## src/rtl/uart_rx.sv

```systemverilog
// uart_rx: oversampling UART receiver, 8 data bits LSB first, optional parity, one stop bit.
// Define UART_RX_MAJORITY_VOTE_EN for 2-of-3 majority bit decisions around mid-bit.
module uart_rx #(
    parameter int OVERSAMPLE = 8
) (
    input  logic       clk,
    input  logic       reset,
    input  logic       RX_IN,
    input  logic       PAR_EN,
    input  logic       PAR_TYP,
    output logic [7:0] P_DATA,
    output logic       DATA_VALID,
    output logic       PAR_ERR,
    output logic       STP_ERR,
    output logic       RX_BUSY
);
    localparam int CW = $clog2(OVERSAMPLE);
    localparam logic [CW-1:0] C_LAST = CW'(OVERSAMPLE - 1);
`ifdef UART_RX_MAJORITY_VOTE_EN
    localparam logic [CW-1:0] C_EARLY  = CW'(OVERSAMPLE / 2 - 1);
    localparam logic [CW-1:0] C_MID    = CW'(OVERSAMPLE / 2);
    localparam logic [CW-1:0] C_DECIDE = CW'(OVERSAMPLE / 2 + 1);
`else
    localparam logic [CW-1:0] C_DECIDE = CW'(OVERSAMPLE / 2);
`endif

    typedef enum logic [2:0] {
        IDLE   = 3'd0,
        START  = 3'd1,
        DATA   = 3'd2,
        PARITY = 3'd3,
        STOP   = 3'd4
    } state_t;

    state_t        r_state;
    logic          r_sync1;
    logic          r_sync2;
    logic [CW-1:0] r_sample;
    logic [2:0]    r_bitCnt;
    logic [7:0]    r_shift;
    logic          r_parEn;
    logic          r_parTyp;
    logic          r_parBad;
    logic          r_armed;
    logic [7:0]    r_pData;
    logic          r_dataValid;
    logic          r_parErr;
    logic          r_stpErr;
    logic          r_busy;

    logic w_rx;
    logic w_bit;
    logic w_decide;
    logic w_endBit;
    logic w_expPar;

    always_ff @(posedge clk) begin
        if (reset) begin
            r_sync1 <= 1'b1;
            r_sync2 <= 1'b1;
        end else begin
            r_sync1 <= RX_IN;
            r_sync2 <= r_sync1;
        end
    end

    assign w_rx     = r_sync2;
    assign w_decide = (r_sample == C_DECIDE);
    assign w_endBit = (r_sample == C_LAST);
    assign w_expPar = r_parTyp ? (^r_shift) : (~^r_shift);

`ifdef UART_RX_MAJORITY_VOTE_EN
    logic r_vote0;
    logic r_vote1;

    always_ff @(posedge clk) begin
        if (reset) begin
            r_vote0 <= 1'b1;
            r_vote1 <= 1'b1;
        end else begin
            if (r_sample == C_EARLY) r_vote0 <= w_rx;
            if (r_sample == C_MID)   r_vote1 <= w_rx;
        end
    end

    assign w_bit = (r_vote0 & r_vote1) | (r_vote0 & w_rx) | (r_vote1 & w_rx);
`else
    assign w_bit = w_rx;
`endif

    // The falling-edge cycle seen in IDLE counts as sample 0 of the start bit.
    always_ff @(posedge clk) begin
        if (reset) begin
            r_state     <= IDLE;
            r_sample    <= '0;
            r_bitCnt    <= '0;
            r_shift     <= '0;
            r_parEn     <= 1'b0;
            r_parTyp    <= 1'b0;
            r_parBad    <= 1'b0;
            r_armed     <= 1'b1;
            r_pData     <= 8'h00;
            r_dataValid <= 1'b0;
            r_parErr    <= 1'b0;
            r_stpErr    <= 1'b0;
            r_busy      <= 1'b0;
        end else begin
            r_dataValid <= 1'b0;
            r_parErr    <= 1'b0;
            r_stpErr    <= 1'b0;
            r_sample    <= w_endBit ? '0 : r_sample + 1'b1;
            case (r_state)
                IDLE: begin
                    r_sample <= '0;
                    if (!r_armed) begin
                        if (w_rx) r_armed <= 1'b1;
                    end else if (!w_rx) begin
                        r_state  <= START;
                        r_sample <= CW'(1);
                        r_bitCnt <= '0;
                    end
                end
                START: begin
                    if (w_decide && w_bit) begin
                        r_state  <= IDLE;
                        r_sample <= '0;
                    end else begin
                        if (w_decide) begin
                            r_parEn  <= PAR_EN;
                            r_parTyp <= PAR_TYP;
                            r_parBad <= 1'b0;
                            r_busy   <= 1'b1;
                        end
                        if (w_endBit) r_state <= DATA;
                    end
                end
                DATA: begin
                    if (w_decide) r_shift <= {w_bit, r_shift[7:1]};
                    if (w_endBit) begin
                        r_bitCnt <= r_bitCnt + 3'd1;
                        if (r_bitCnt == 3'd7) r_state <= r_parEn ? PARITY : STOP;
                    end
                end
                PARITY: begin
                    if (w_decide) r_parBad <= (w_bit != w_expPar);
                    if (w_endBit) r_state <= STOP;
                end
                STOP: begin
                    // Leave at mid-stop so a following start bit is never missed.
                    if (w_decide) begin
                        r_state     <= IDLE;
                        r_sample    <= '0;
                        r_busy      <= 1'b0;
                        r_stpErr    <= ~w_bit;
                        r_parErr    <= r_parBad;
                        r_dataValid <= w_bit & ~r_parBad;
                        if (w_bit && !r_parBad) r_pData <= r_shift;
                        if (!w_bit) r_armed <= 1'b0;
                    end
                end
                default: begin
                    r_state  <= IDLE;
                    r_sample <= '0;
                end
            endcase
        end
    end

    assign P_DATA     = r_pData;
    assign DATA_VALID = r_dataValid;
    assign PAR_ERR    = r_parErr;
    assign STP_ERR    = r_stpErr;
    assign RX_BUSY    = r_busy;
endmodule

```

## config.mk

```make
export PLATFORM = asap7
export DESIGN_NAME = uart_rx
export DESIGN_NICKNAME = d
export VERILOG_FILES = /design/src/rtl/uart_rx.sv
export SDC_FILE = /design/constraint.sdc
export NUM_CORES = 1
export LEC_CHECK = 0
export BUFFER_PORTS_ARGS = -buffer_cell BUFx2_ASAP7_75t_R
export CORE_MARGIN = 1.5
export CORE_UTILIZATION = 40
export CORNER = TC
export CTS_BUF_LIST = BUFx8_ASAP7_75t_R
export DETAILED_ROUTE_END_ITERATION = 6
export HOLD_SLACK_MARGIN = 6.0
export PLACE_DENSITY = 0.59
export REMOVE_ABC_BUFFERS = 1
export SLEW_MARGIN = 20
export SYNTH_ARGS = -nofsm -noshare
export SYNTH_HDL_FRONTEND = slang
export SYNTH_SLANG_ARGS = --single-unit
```

## constraint.sdc

```tcl
# times in ps, capacitances in fF
create_clock -name clk -period 265 [get_ports clk]
set_input_delay 26.5 -clock clk [delete_from_list [all_inputs] [get_ports clk]]
set_output_delay 26.5 -clock clk [all_outputs]
set_load 2 [all_outputs]
```

==> summary.log, run 1 <==
qor: worst_setup_path.worst_setup_path_end_kind flop
qor: die.fp.dieH 10.86 µm
qor: place.placement.cell_area 28.27 µm²
qor: hold_path.worstHoldPathCells 2
qor: sta.timing.final.max_slew_violations 0
qor: die.io-pin-count 17
qor: worst_setup_path.critical_path.max_fanout 6
qor: finish.postLayoutCellArea 30.02 µm²
qor: hold_path.worstHoldEndpoint r_state[2]$_SDFFE_PP0P_
qor: die.die_area 118.0 µm²
qor: power.ir_drop 3.751 mV
qor: route.drtAntennaViolNets 0
qor: finish.final_net_count 234
qor: die.starting_density_of_the_core 41.80%
qor: route.post_drt_wl_per_cell 1.598 µm
qor: clock_tree.insertion_delay 47 ps
qor: power.switching_power_as_a_share_of_total_power 30.06%
qor: finish.syn_to_final_growth 21.33%
qor: finish.antenna-diode-count 0
qor: power.power_switching 151.9 µW
qor: worst_setup_path.crit_path_top_delay_cell DFFHQNx1_ASAP7_75t_R
qor: worst_setup_path.cell_occurring_most_often_along_the_worst_timing_path OR4x1_ASAP7_75t_R
qor: run.max_cap_viol_count 0
qor: sta.relSlewSlack 76.61%
qor: place.dpl_worst_slack -8.556 ps
qor: global_routing.grt_util_all_layers 4.840%
qor: logic_synthesis.synthDistinctLibCells 25
qor: hold_path.worstHoldStart reset
qor: route.wl_m2 186 µm
qor: logic_synthesis.yosys.area_share.adder 0%
qor: place.gp_congestion 0.5017
qor: power.pwr-share-clk 29.2%
qor: worst_setup_path.setup.reg_to_reg.worst_slack 5 ps
qor: clock_tree.cts_buffer_depth 2
qor: sta.setup_violations 0
qor: power.cell_internal_pwr 353.5 µW
qor: die.placement_rows 28
qor: route.detail_route.vias_per_cell 6.014
qor: route.vias 1720
qor: global_routing.pin_count_of_the_biggest_net_entering_global_routing 21
qor: logic_synthesis.fraction_of_the_mapped_netlist_area_in_simple_logic_gates 23.87%
qor: logic_synthesis.synth_comb_area_leader simple AND/OR/NAND/NOR gates
qor: sta.final_hold_violation_count 0
qor: route.number_of_drc_violations_after_detailed_routing 0
qor: logic_synthesis.synth_xor_xnor_area_share 5.834%
qor: sta.fin_crit 260.5 ps
qor: route.m4_wirelength 33 µm
qor: worst_setup_path.worst-endpoint-required 300 ps
qor: worst_setup_path.worstReg2RegStart r_state[0]$_SDFFE_PP0P_
qor: clock_tree.cts_inserted_buffers 5
qor: clock_tree.cts_tree built
qor: die.floorplan.die.width 10.86 µm
qor: power.seq_power_share 36.5%
qor: hold_path.hold_path.class in -> reg
qor: route.first_pass_detailed_route_iteration_total 3
qor: place.placement.io_buffers 16
qor: power.power_density 16840 nW/µm²
qor: global_routing.grt.overflow.total 0
qor: worst_setup_path.critical_path.n_buffers_inverters 0
qor: global_routing.grt_pass1_wl 766 µm
qor: clock_tree.ctsRootBufferMaster BUFx8_ASAP7_75t_R
qor: logic_synthesis.synth_compound_gate_area_share 19.86%
qor: worst_setup_path.worstSetupStartpointType flop
qor: logic_synthesis.synthesis.yosys.warnings 1
qor: logic_synthesis.synth.cell_area 24.74 µm²
qor: die.core_area 59.19 µm²
qor: finish.fillCellCount 316
qor: place.hpwlAfterDp 336.7 µm
qor: finish.drive_gt1_share 40.43%
qor: worst_setup_path.critical_path.top_delay_family simple AND/OR/NAND/NOR gates
qor: sta.layout_setup_ws 4.517 ps
qor: route.routed_m3_length 228 µm
qor: logic_synthesis.proportion_of_synthesized_chip_area_in_sequential_cells 41.25%
qor: clock_tree.clock_sink_count 35
qor: sta.max_clock_freq 3839 MHz
qor: worst_setup_path.max_stage_delay_on_crit_path 71 ps
qor: logic_synthesis.syn_inst 194
qor: power.power.leakage 0.03035 µW
qor: clock_tree.htree_levels 2
qor: worst_setup_path.reg2reg_depth 5
qor: logic_synthesis.syn-mean-instance-area 0.1275 µm²
qor: global_routing.number_of_global_route_vias_before_repair 1718
qor: sta.fin_crit_sh 98.30%
qor: sta.fin_skew 2.115 ps
qor: sta.unrepaired_setup_endpoints_after_global_routing false
qor: worst_setup_path.reg2reg_to r_state[2]$_SDFFE_PP0P_
qor: worst_setup_path.criticalPathCategory reg -> reg
qor: clock_tree.cts.clk_slew.worst_paths 15 ps
qor: finish.register_area 10.22 µm²
qor: logic_synthesis.ys_ff_latch 35
qor: route.drt_iter0_markers 126
qor: finish.multi_input_comb_area 12.38 µm²
qor: worst_setup_path.crit_arrival 295 ps
qor: power.comb_power_share 34.3%
qor: run_status.result_of_the_run complete, no violations
qor: sta.worst-slew-pin-transition 74.86 ps
qor: route.totalWireLength 457 µm
qor: worst_setup_path.cp_cell_sequence AND2x2 > OA211x2 > OR4x1 > OR4x1 > AOI21x1
-- placed cells by master (no fill, tap or decap), types with 2 or more instances in the layout --
cell type | synthesis | routed
DFFHQNx1_ASAP7_75t_R | 35 | 34
INVx1_ASAP7_75t_R | 32 | 32
NAND2x1_ASAP7_75t_R | 22 | 21
OA211x2_ASAP7_75t_R | 21 | 21
BUFx2_ASAP7_75t_R | 4 | 17
BUFx3_ASAP7_75t_R | 1 | 17
AO21x1_ASAP7_75t_R | 10 | 10
XNOR2x2_ASAP7_75t_R | 8 | 8
OR3x1_ASAP7_75t_R | 7 | 7
OA21x2_ASAP7_75t_R | 7 | 7
BUFx8_ASAP7_75t_R | 0 | 7
OR4x1_ASAP7_75t_R | 6 | 6
AND4x1_ASAP7_75t_R | 6 | 6
AND3x1_ASAP7_75t_R | 6 | 6
NOR2x1_ASAP7_75t_R | 5 | 5
AND2x2_ASAP7_75t_R | 5 | 4
OR2x2_ASAP7_75t_R | 4 | 4
AO32x1_ASAP7_75t_R | 2 | 2
OAI21x1_ASAP7_75t_R | 2 | 2
AOI21x1_ASAP7_75t_R | 2 | 2
OR5x1_ASAP7_75t_R | 2 | 2
BUFx6f_ASAP7_75t_R | 3 | 2
-- power groups by stage --
stage / registers, µW / logic (µW) / clock network [µW]
after global placement: 189 / 161 / 0
after detailed placement: 190 / 162 / 0
after global routing: 185 / 180 / 154
final: 185 / 173 / 148
after floorplan: 193 / 112 / 0
after CTS: 184 / 165 / 150
-- final cells by class --
| class | instances | area share, % |
|---|---|---|
| clock buffer | 7 | 4.080 |
| timing repair buffer | 36 | 10.05 |
| sequential | 35 | 34.05 |
| tap | 56 | 5.440 |
| clock inverter | 1 | 0.2914 |
| inverter | 33 | 4.857 |
| multi-input combinational | 118 | 41.23 |
-- layer usage --
| metal | track usage (%) | part of all wire, % | up-vias |
|---|---|---|---|
| M6 | 0 | 0 | 0 |
| M4 | 1.695 | 7.2 | 13 |
| M1 | - | - | 725 |
| M3 | 9.946 | 50 | 70 |
| M5 | 1.373 | 2.2 | 0 |
| M7 | 0 | 0 | - |
| M2 | 10.35 | 41 | 912 |
-- worst register-to-register path, delay by kind of cell, from the launching register on --
kind               cells  stage delay (ps)
DFF                    1               71
AOI/OAI and AO/OA      2               50
and+or+nand+nor        3              127
-- sequential cells by signal (all words and copies together) (netlist names) --
signal	cells
DATA_VALID	1
PAR_ERR	1
P_DATA	8
RX_BUSY	1
STP_ERR	1
r_armed	1
r_bitCnt	3
r_parBad	1
r_parEn	1
r_parTyp	1
r_sample	3
r_shift	8
r_state	3
r_sync1	1
r_sync2	1
-- Yosys cell counts --
library cell,count,area (µm²)
DFFHQNx1_ASAP7_75t_R,35,10.21
INVx1_ASAP7_75t_R,32,1.400
NAND2x1_ASAP7_75t_R,22,1.925
OA211x2_ASAP7_75t_R,21,2.449
AO21x1_ASAP7_75t_R,10,0.8748
XNOR2x2_ASAP7_75t_R,8,1.283
OA21x2_ASAP7_75t_R,7,0.7144
OR3x1_ASAP7_75t_R,7,0.6124
AND3x1_ASAP7_75t_R,6,0.5249
AND4x1_ASAP7_75t_R,6,0.6124
OR4x1_ASAP7_75t_R,6,0.6124
AND2x2_ASAP7_75t_R,5,0.4374
NOR2x1_ASAP7_75t_R,5,0.4374
BUFx2_ASAP7_75t_R,4,0.2916
OR2x2_ASAP7_75t_R,4,0.3499
BUFx6f_ASAP7_75t_R,3,0.4374
AO32x1_ASAP7_75t_R,2,0.2333
AOI21x1_ASAP7_75t_R,2,0.2333
OAI21x1_ASAP7_75t_R,2,0.2333
OR5x1_ASAP7_75t_R,2,0.2333
AOI211x1_ASAP7_75t_R,1,0.1750
BUFx3_ASAP7_75t_R,1,0.08748
INVx2_ASAP7_75t_R,1,0.05832
NOR3x1_ASAP7_75t_R,1,0.1604
XOR2x2_ASAP7_75t_R,1,0.1604
-- worst max path at each step --
stage                            start                 endpoint  slack (ps)  cells past startpoint
6_report       r_state[0]$_SDFFE_PP0P_  r_state[2]$_SDFFE_PP0P_           5                      5
5_1_grt        r_state[0]$_SDFFE_PP0P_  r_state[2]$_SDFFE_PP0P_        0.04                      5
4_1_cts        r_state[0]$_SDFFE_PP0P_  r_state[2]$_SDFFE_PP0P_           5                      5
3_5_place_dp   r_state[1]$_SDFFE_PP0P_  r_state[2]$_SDFFE_PP0P_          -9                      6
3_3_place_gp   r_state[1]$_SDFFE_PP0P_  r_state[2]$_SDFFE_PP0P_          -4                      6
2_1_floorplan  r_state[1]$_SDFFE_PP0P_   P_DATA[0]$_SDFFE_PP0P_         -40                      5
-- repair_timing --
item / in CTS / in global routing
hold buffers: 1 / 0
pin swaps: 0 / 2
setup buffers: 1 / 1
endpoints found under the setup margin: 1 / 4
gates resized for setup: 0 / 4
endpoints found under the hold margin: 1 / 0
-- per-stage QoR --
| step | power (µW) | hold slack, ps | std cells | util (%) | TNS, ps |
|---|---|---|---|---|---|
| 2_1_floorplan | 304.4 | 21.21 | 186 | - | -386.2 |
| 3_3_place_gp | 350.0 | 46.61 | 275 | 47.76 | -3.884 |
| 3_5_place_dp | 351.2 | 46.75 | 275 | 47.76 | -8.922 |
| 4_1_cts | 498.3 | 6.291 | 285 | 50.25 | 0 |
| 5_1_grt | 519.5 | 6.684 | 286 | 50.71 | 0 |
| 6_report | 505.5 | 4.603 | 286 | 50.71 | 0 |
-- cell families after synthesis --
kind of cell / count (synthesis)
simple gates: 64
compound gates: 45
buf+inv: 41
flops: 35
xor+xnor: 9
(Power assumes the default switching activity.)
==> run 2: changes to the inputs <==
--- a/config.mk
+++ b/config.mk
@@ -5,6 +5,7 @@
 export SDC_FILE = /design/constraint.sdc
 export NUM_CORES = 1
 export LEC_CHECK = 0
+export ABC_AREA = 1
 export BUFFER_PORTS_ARGS = -buffer_cell BUFx2_ASAP7_75t_R
 export CORE_MARGIN = 1.5
 export CORE_UTILIZATION = 40
@@ -14,6 +15,7 @@
 export HOLD_SLACK_MARGIN = 6.0
 export PLACE_DENSITY = 0.59
 export REMOVE_ABC_BUFFERS = 1
+export SETUP_SLACK_MARGIN = 2.0
 export SLEW_MARGIN = 20
 export SYNTH_ARGS = -nofsm -noshare
 export SYNTH_HDL_FRONTEND = slang
==> run 2 against run 1 <==
Non-clock buffer count is 9 lower. Largest cell class unchanged. Utilization fell by 2.3 points. Synthesized area increased by 7.4%. Combinational power is 81% lower. Count of clock-buffer cells in the layout shrank 2. Clock power down 20%. Sequential power down 13%. Via count is 7.3% lower. Critical path type unchanged. Total power is 38% lower.
==> summary.log, run 2 <==
qor: route.vias 1594 [was 1720]
qor: finish.layout_commonest_cell INVx1_ASAP7_75t_R [was DFFHQNx1_ASAP7_75t_R]
qor: clock_tree.ctsRootBufferMaster BUFx8_ASAP7_75t_R [unchanged]
qor: place.placement.io_buffers 16 [unchanged]
qor: sta.relSlewSlack 75.77% [was 76.61%]
qor: die.die_area 124.3 µm² [was 118.0 µm²]
qor: logic_synthesis.yosysTopAreaCellShare 38.42% [was 41.25%]
qor: global_routing.grt.overflow.total 0 [unchanged]
qor: clock_tree.clock_sink_count 35 [unchanged]
qor: run.max_cap_viol_count 0 [unchanged]
qor: sta.worst-slew-pin-transition 77.54 ps [was 74.86 ps]
qor: logic_synthesis.post-synth-top-area-cell DFFHQNx1_ASAP7_75t_R [unchanged]
qor: route.first_pass_detailed_route_iteration_total 2 [was 3]
qor: finish.fillCellCount 327 [was 316]
qor: route.detail_route.vias_per_cell 5.459 [was 6.014]
qor: worst_setup_path.worst_setup_path_end_kind flop [unchanged]
qor: logic_synthesis.ys_async_sr_fraction 0% [unchanged]
qor: finish.antenna-diode-count 0 [unchanged]
qor: logic_synthesis.proportion_of_synthesized_chip_area_in_sequential_cells 38.42% [was 41.25%]
qor: place.hpwlAfterDp 318.9 µm [was 336.7 µm]
qor: logic_synthesis.synthDistinctLibCells 28 [was 25]
qor: route.drtAntennaViolNets 0 [unchanged]
qor: global_routing.pin_count_of_the_biggest_net_entering_global_routing 18 [was 21]
qor: logic_synthesis.synth_top_cells_by_area DFFHQNx1_ASAP7_75t_R 38%, NAND2x1_ASAP7_75t_R 8.6%, NOR2x1_ASAP7_75t_R 6.3% [was DFFHQNx1_ASAP7_75t_R 41%, OA211x2_ASAP7_75t_R 9.9%, NAND2x1_ASAP7_75t_R 7.8%]
qor: global_routing.grt_util_all_layers 4.357% [was 4.840%]
qor: hold_path.hold_path.class in -> reg [unchanged]
qor: logic_synthesis.post_synth_most_frequent_cells 37 x INVx1_ASAP7_75t_R, 35 x DFFHQNx1_ASAP7_75t_R, 26 x NAND2x1_ASAP7_75t_R [was 35 x DFFHQNx1_ASAP7_75t_R, 32 x INVx1_ASAP7_75t_R, 22 x NAND2x1_ASAP7_75t_R]
qor: route.totalWireLength 411 µm [was 457 µm]
qor: sta.unrepaired_setup_endpoints_after_global_routing false [unchanged]
qor: clock_tree.htree_levels 2 [unchanged]
qor: logic_synthesis.syn-mean-instance-area 0.1296 µm² [was 0.1275 µm²]
qor: finish.syn_to_final_growth 15.59% [was 21.33%]
qor: run_status.result_of_the_run complete, no violations [unchanged]
qor: clock_tree.cts_post_setup_buffers_inserted 0 [was 1]
qor: die.fp.dieH 11.15 µm [was 10.86 µm]
qor: finish.commonest_non_fill_non_tap_cells_in_the_layout 39 x INVx1_ASAP7_75t_R, 35 x DFFHQNx1_ASAP7_75t_R, 26 x NAND2x1_ASAP7_75t_R, 19 x NOR2x1_ASAP7_75t_R, 19 x BUFx2_ASAP7_75t_R [was 34 x DFFHQNx1_ASAP7_75t_R, 32 x INVx1_ASAP7_75t_R, 21 x NAND2x1_ASAP7_75t_R, 21 x OA211x2_ASAP7_75t_R]
qor: sta.setup_violations 0 [unchanged]
qor: worst_setup_path.worst-endpoint-required 298 ps [was 300 ps]
qor: sta.max_clock_freq 4157 MHz [was 3839 MHz]
qor: clock_tree.cts.clk_slew.worst_paths 14 ps [was 15 ps]
qor: route.drt_iter0_markers 69 [was 126]
qor: clock_tree.insertion_delay 47 ps [about the same]
qor: worst_setup_path.worstSetupStartpointType flop [unchanged]
qor: logic_synthesis.ys_ff_latch 35 [unchanged]
qor: clock_tree.cts_inserted_buffers 5 [unchanged]
qor: worst_setup_path.critical_path.max_fanout 4 [was 6]
qor: global_routing.number_of_global_route_vias_before_repair 1551 [was 1718]
qor: finish.drive_gt1_share 32.91% [was 40.43%]
qor: clock_tree.cts_tree built [unchanged]
qor: finish.final_net_count 238 [was 234]
qor: die.io-pin-count 17 [unchanged]
qor: sta.fin_skew 2.311 ps [was 2.115 ps]
qor: sta.final_hold_violation_count 0 [unchanged]
qor: route.number_of_drc_violations_after_detailed_routing 0 [unchanged]
qor: logic_synthesis.syn_inst 205 [was 194]
qor: power.power_density 10200 nW/µm² [was 16840 nW/µm²]
qor: place.gp_congestion 0.5667 [was 0.5017]
qor: die.placement_rows 29 [was 28]
qor: logic_synthesis.synth.most_common_cell INVx1_ASAP7_75t_R [was DFFHQNx1_ASAP7_75t_R]
qor: sta.fin_crit_sh 90.77% [was 98.30%]
qor: die.floorplan.die.width 11.15 µm [was 10.86 µm]
qor: logic_synthesis.dominantRegCellSynth DFFHQNx1_ASAP7_75t_R [unchanged]
qor: die.starting_density_of_the_core 41.89% [was 41.80%]
qor: global_routing.grt_pass1_wl 697 µm [was 766 µm]
qor: power.ir_drop 2.675 mV [was 3.751 mV]
qor: finish.share_of_the_core_filled_with_cells_in_the_final_layout 48.41% [was 50.71%]
qor: clock_tree.cts_buffer_depth 2 [unchanged]
qor: logic_synthesis.synth.cell_area 26.57 µm² [was 24.74 µm²]
qor: power.power.leakage 0.02941 µW [was 0.03035 µW]
qor: sta.fin_crit 240.5 ps [was 260.5 ps]
qor: worst_setup_path.criticalPathCategory reg -> reg [unchanged]
qor: logic_synthesis.synthesis.yosys.warnings 1 [unchanged]
qor: route.post_drt_wl_per_cell 1.408 µm [was 1.598 µm]
qor: place.placement.cell_area 29.47 µm² [was 28.27 µm²]
qor: worst_setup_path.crit_arrival 273 ps [was 295 ps]
qor: power.totalPowerFinal 313.3 µW [was 505.5 µW]
qor: sta.timing.final.max_slew_violations 0 [unchanged]
qor: finish.postLayoutCellArea 30.71 µm² [was 30.02 µm²]
qor: die.core_area 63.42 µm² [was 59.19 µm²]
[run 2: cell count changes after synthesis, moves of 6 or more]
cell | previous run | this run
NOR2x1_ASAP7_75t_R | 5 | 19
OA211x2_ASAP7_75t_R | 21 | 9
AOI211x1_ASAP7_75t_R | 1 | 9
AOI21x1_ASAP7_75t_R | 2 | 10
OR3x1_ASAP7_75t_R | 7 | 1
OR4x1_ASAP7_75t_R | 6 | 0
[run 2: path summary, 6_finish.rpt]
kind | start | to | slack (ps) | cells past startpoint
setup / recovery | r_sample[0]$_SDFF_PP0_ | r_state[1]$_SDFFE_PP0P_ | 24 | 7
hold / removal | RX_IN | r_sync1$_SDFF_PP1_ | 19 | 3
setup reg to reg | r_sample[0]$_SDFF_PP0_ | r_state[1]$_SDFFE_PP0P_ | 24 | 7
hold reg to reg | r_sync1$_SDFF_PP1_ | r_sync2$_SDFF_PP1_ | 46 | 1
[run 2: cells by family after synthesis]
logic type / synth area share [%]
and+or+nand+nor: 26.67
DFF: 38.42
buffers and inverters: 8.782
AOI/OAI and AO/OA: 20.69
xor gates and xnor gates: 5.434
[run 2: area by class of cell]
cell class	instances	area [µm²]	area share, %
Multi-Input combinational cell	127	14.03	45.68
Sequential cell	35	10.21	33.24
Timing Repair Buffer	27	2.143	6.980
Tap cell	58	1.691	5.508
Inverter	37	1.618	5.271
Clock buffer	5	0.8748	2.849
Clock inverter	3	0.1458	0.4748
[run 2: through the flow]
step | hold WS [ps] | TNS (ps) | instances | setup WS, ps
final | 19.10 | 0 | 292 | 24.46
after CTS | 17.97 | 0 | 292 | 25.39
after floorplan | 21.21 | -121.0 | 199 | -14.30
after global placement | 46.13 | 0 | 281 | 25.95
after global routing | 17.47 | 0 | 292 | 19.50
after detailed placement | 45.98 | 0 | 281 | 23.15
[run 2: critical path, cell delays in order (launching register included)]
cell	delay (ps)
DFFHQNx1_ASAP7_75t_R	67
NAND2x2_ASAP7_75t_R	26
NOR2x2_ASAP7_75t_R	16
OR2x4_ASAP7_75t_R	38
NAND2x1_ASAP7_75t_R	16
NOR2x1_ASAP7_75t_R	23
AO21x1_ASAP7_75t_R	30
AOI21x1_ASAP7_75t_R	12
[run 2: repair_timing]
| item | in CTS | in global routing |
|---|---|---|
| hold endpoints to repair | 3 | 0 |
| hold buffers | 3 | 0 |
| gates resized for setup | 0 | 0 |
[run 2: per-layer routing]
metal | routed length [µm] | GRT usage [%] | vias up
M2 | 186 | 9.800 | 833
M1 | - | - | 704
M3 | 189 | 8.147 | 43
M6 | 0 | 0 | 0
M7 | 0 | 0 | -
M4 | 19 | 1.396 | 14
M5 | 15 | 1.911 | 0
[run 2: power breakdown]
part           total [µW]  internal (µW)  switching, µW  leakage [µW]
combinational        32.8           13.1           19.7        0.0205
clock                 119           66.4           53.0       0.00130
sequential            161            160           1.56       0.00766
total                 313            239           74.3        0.0294
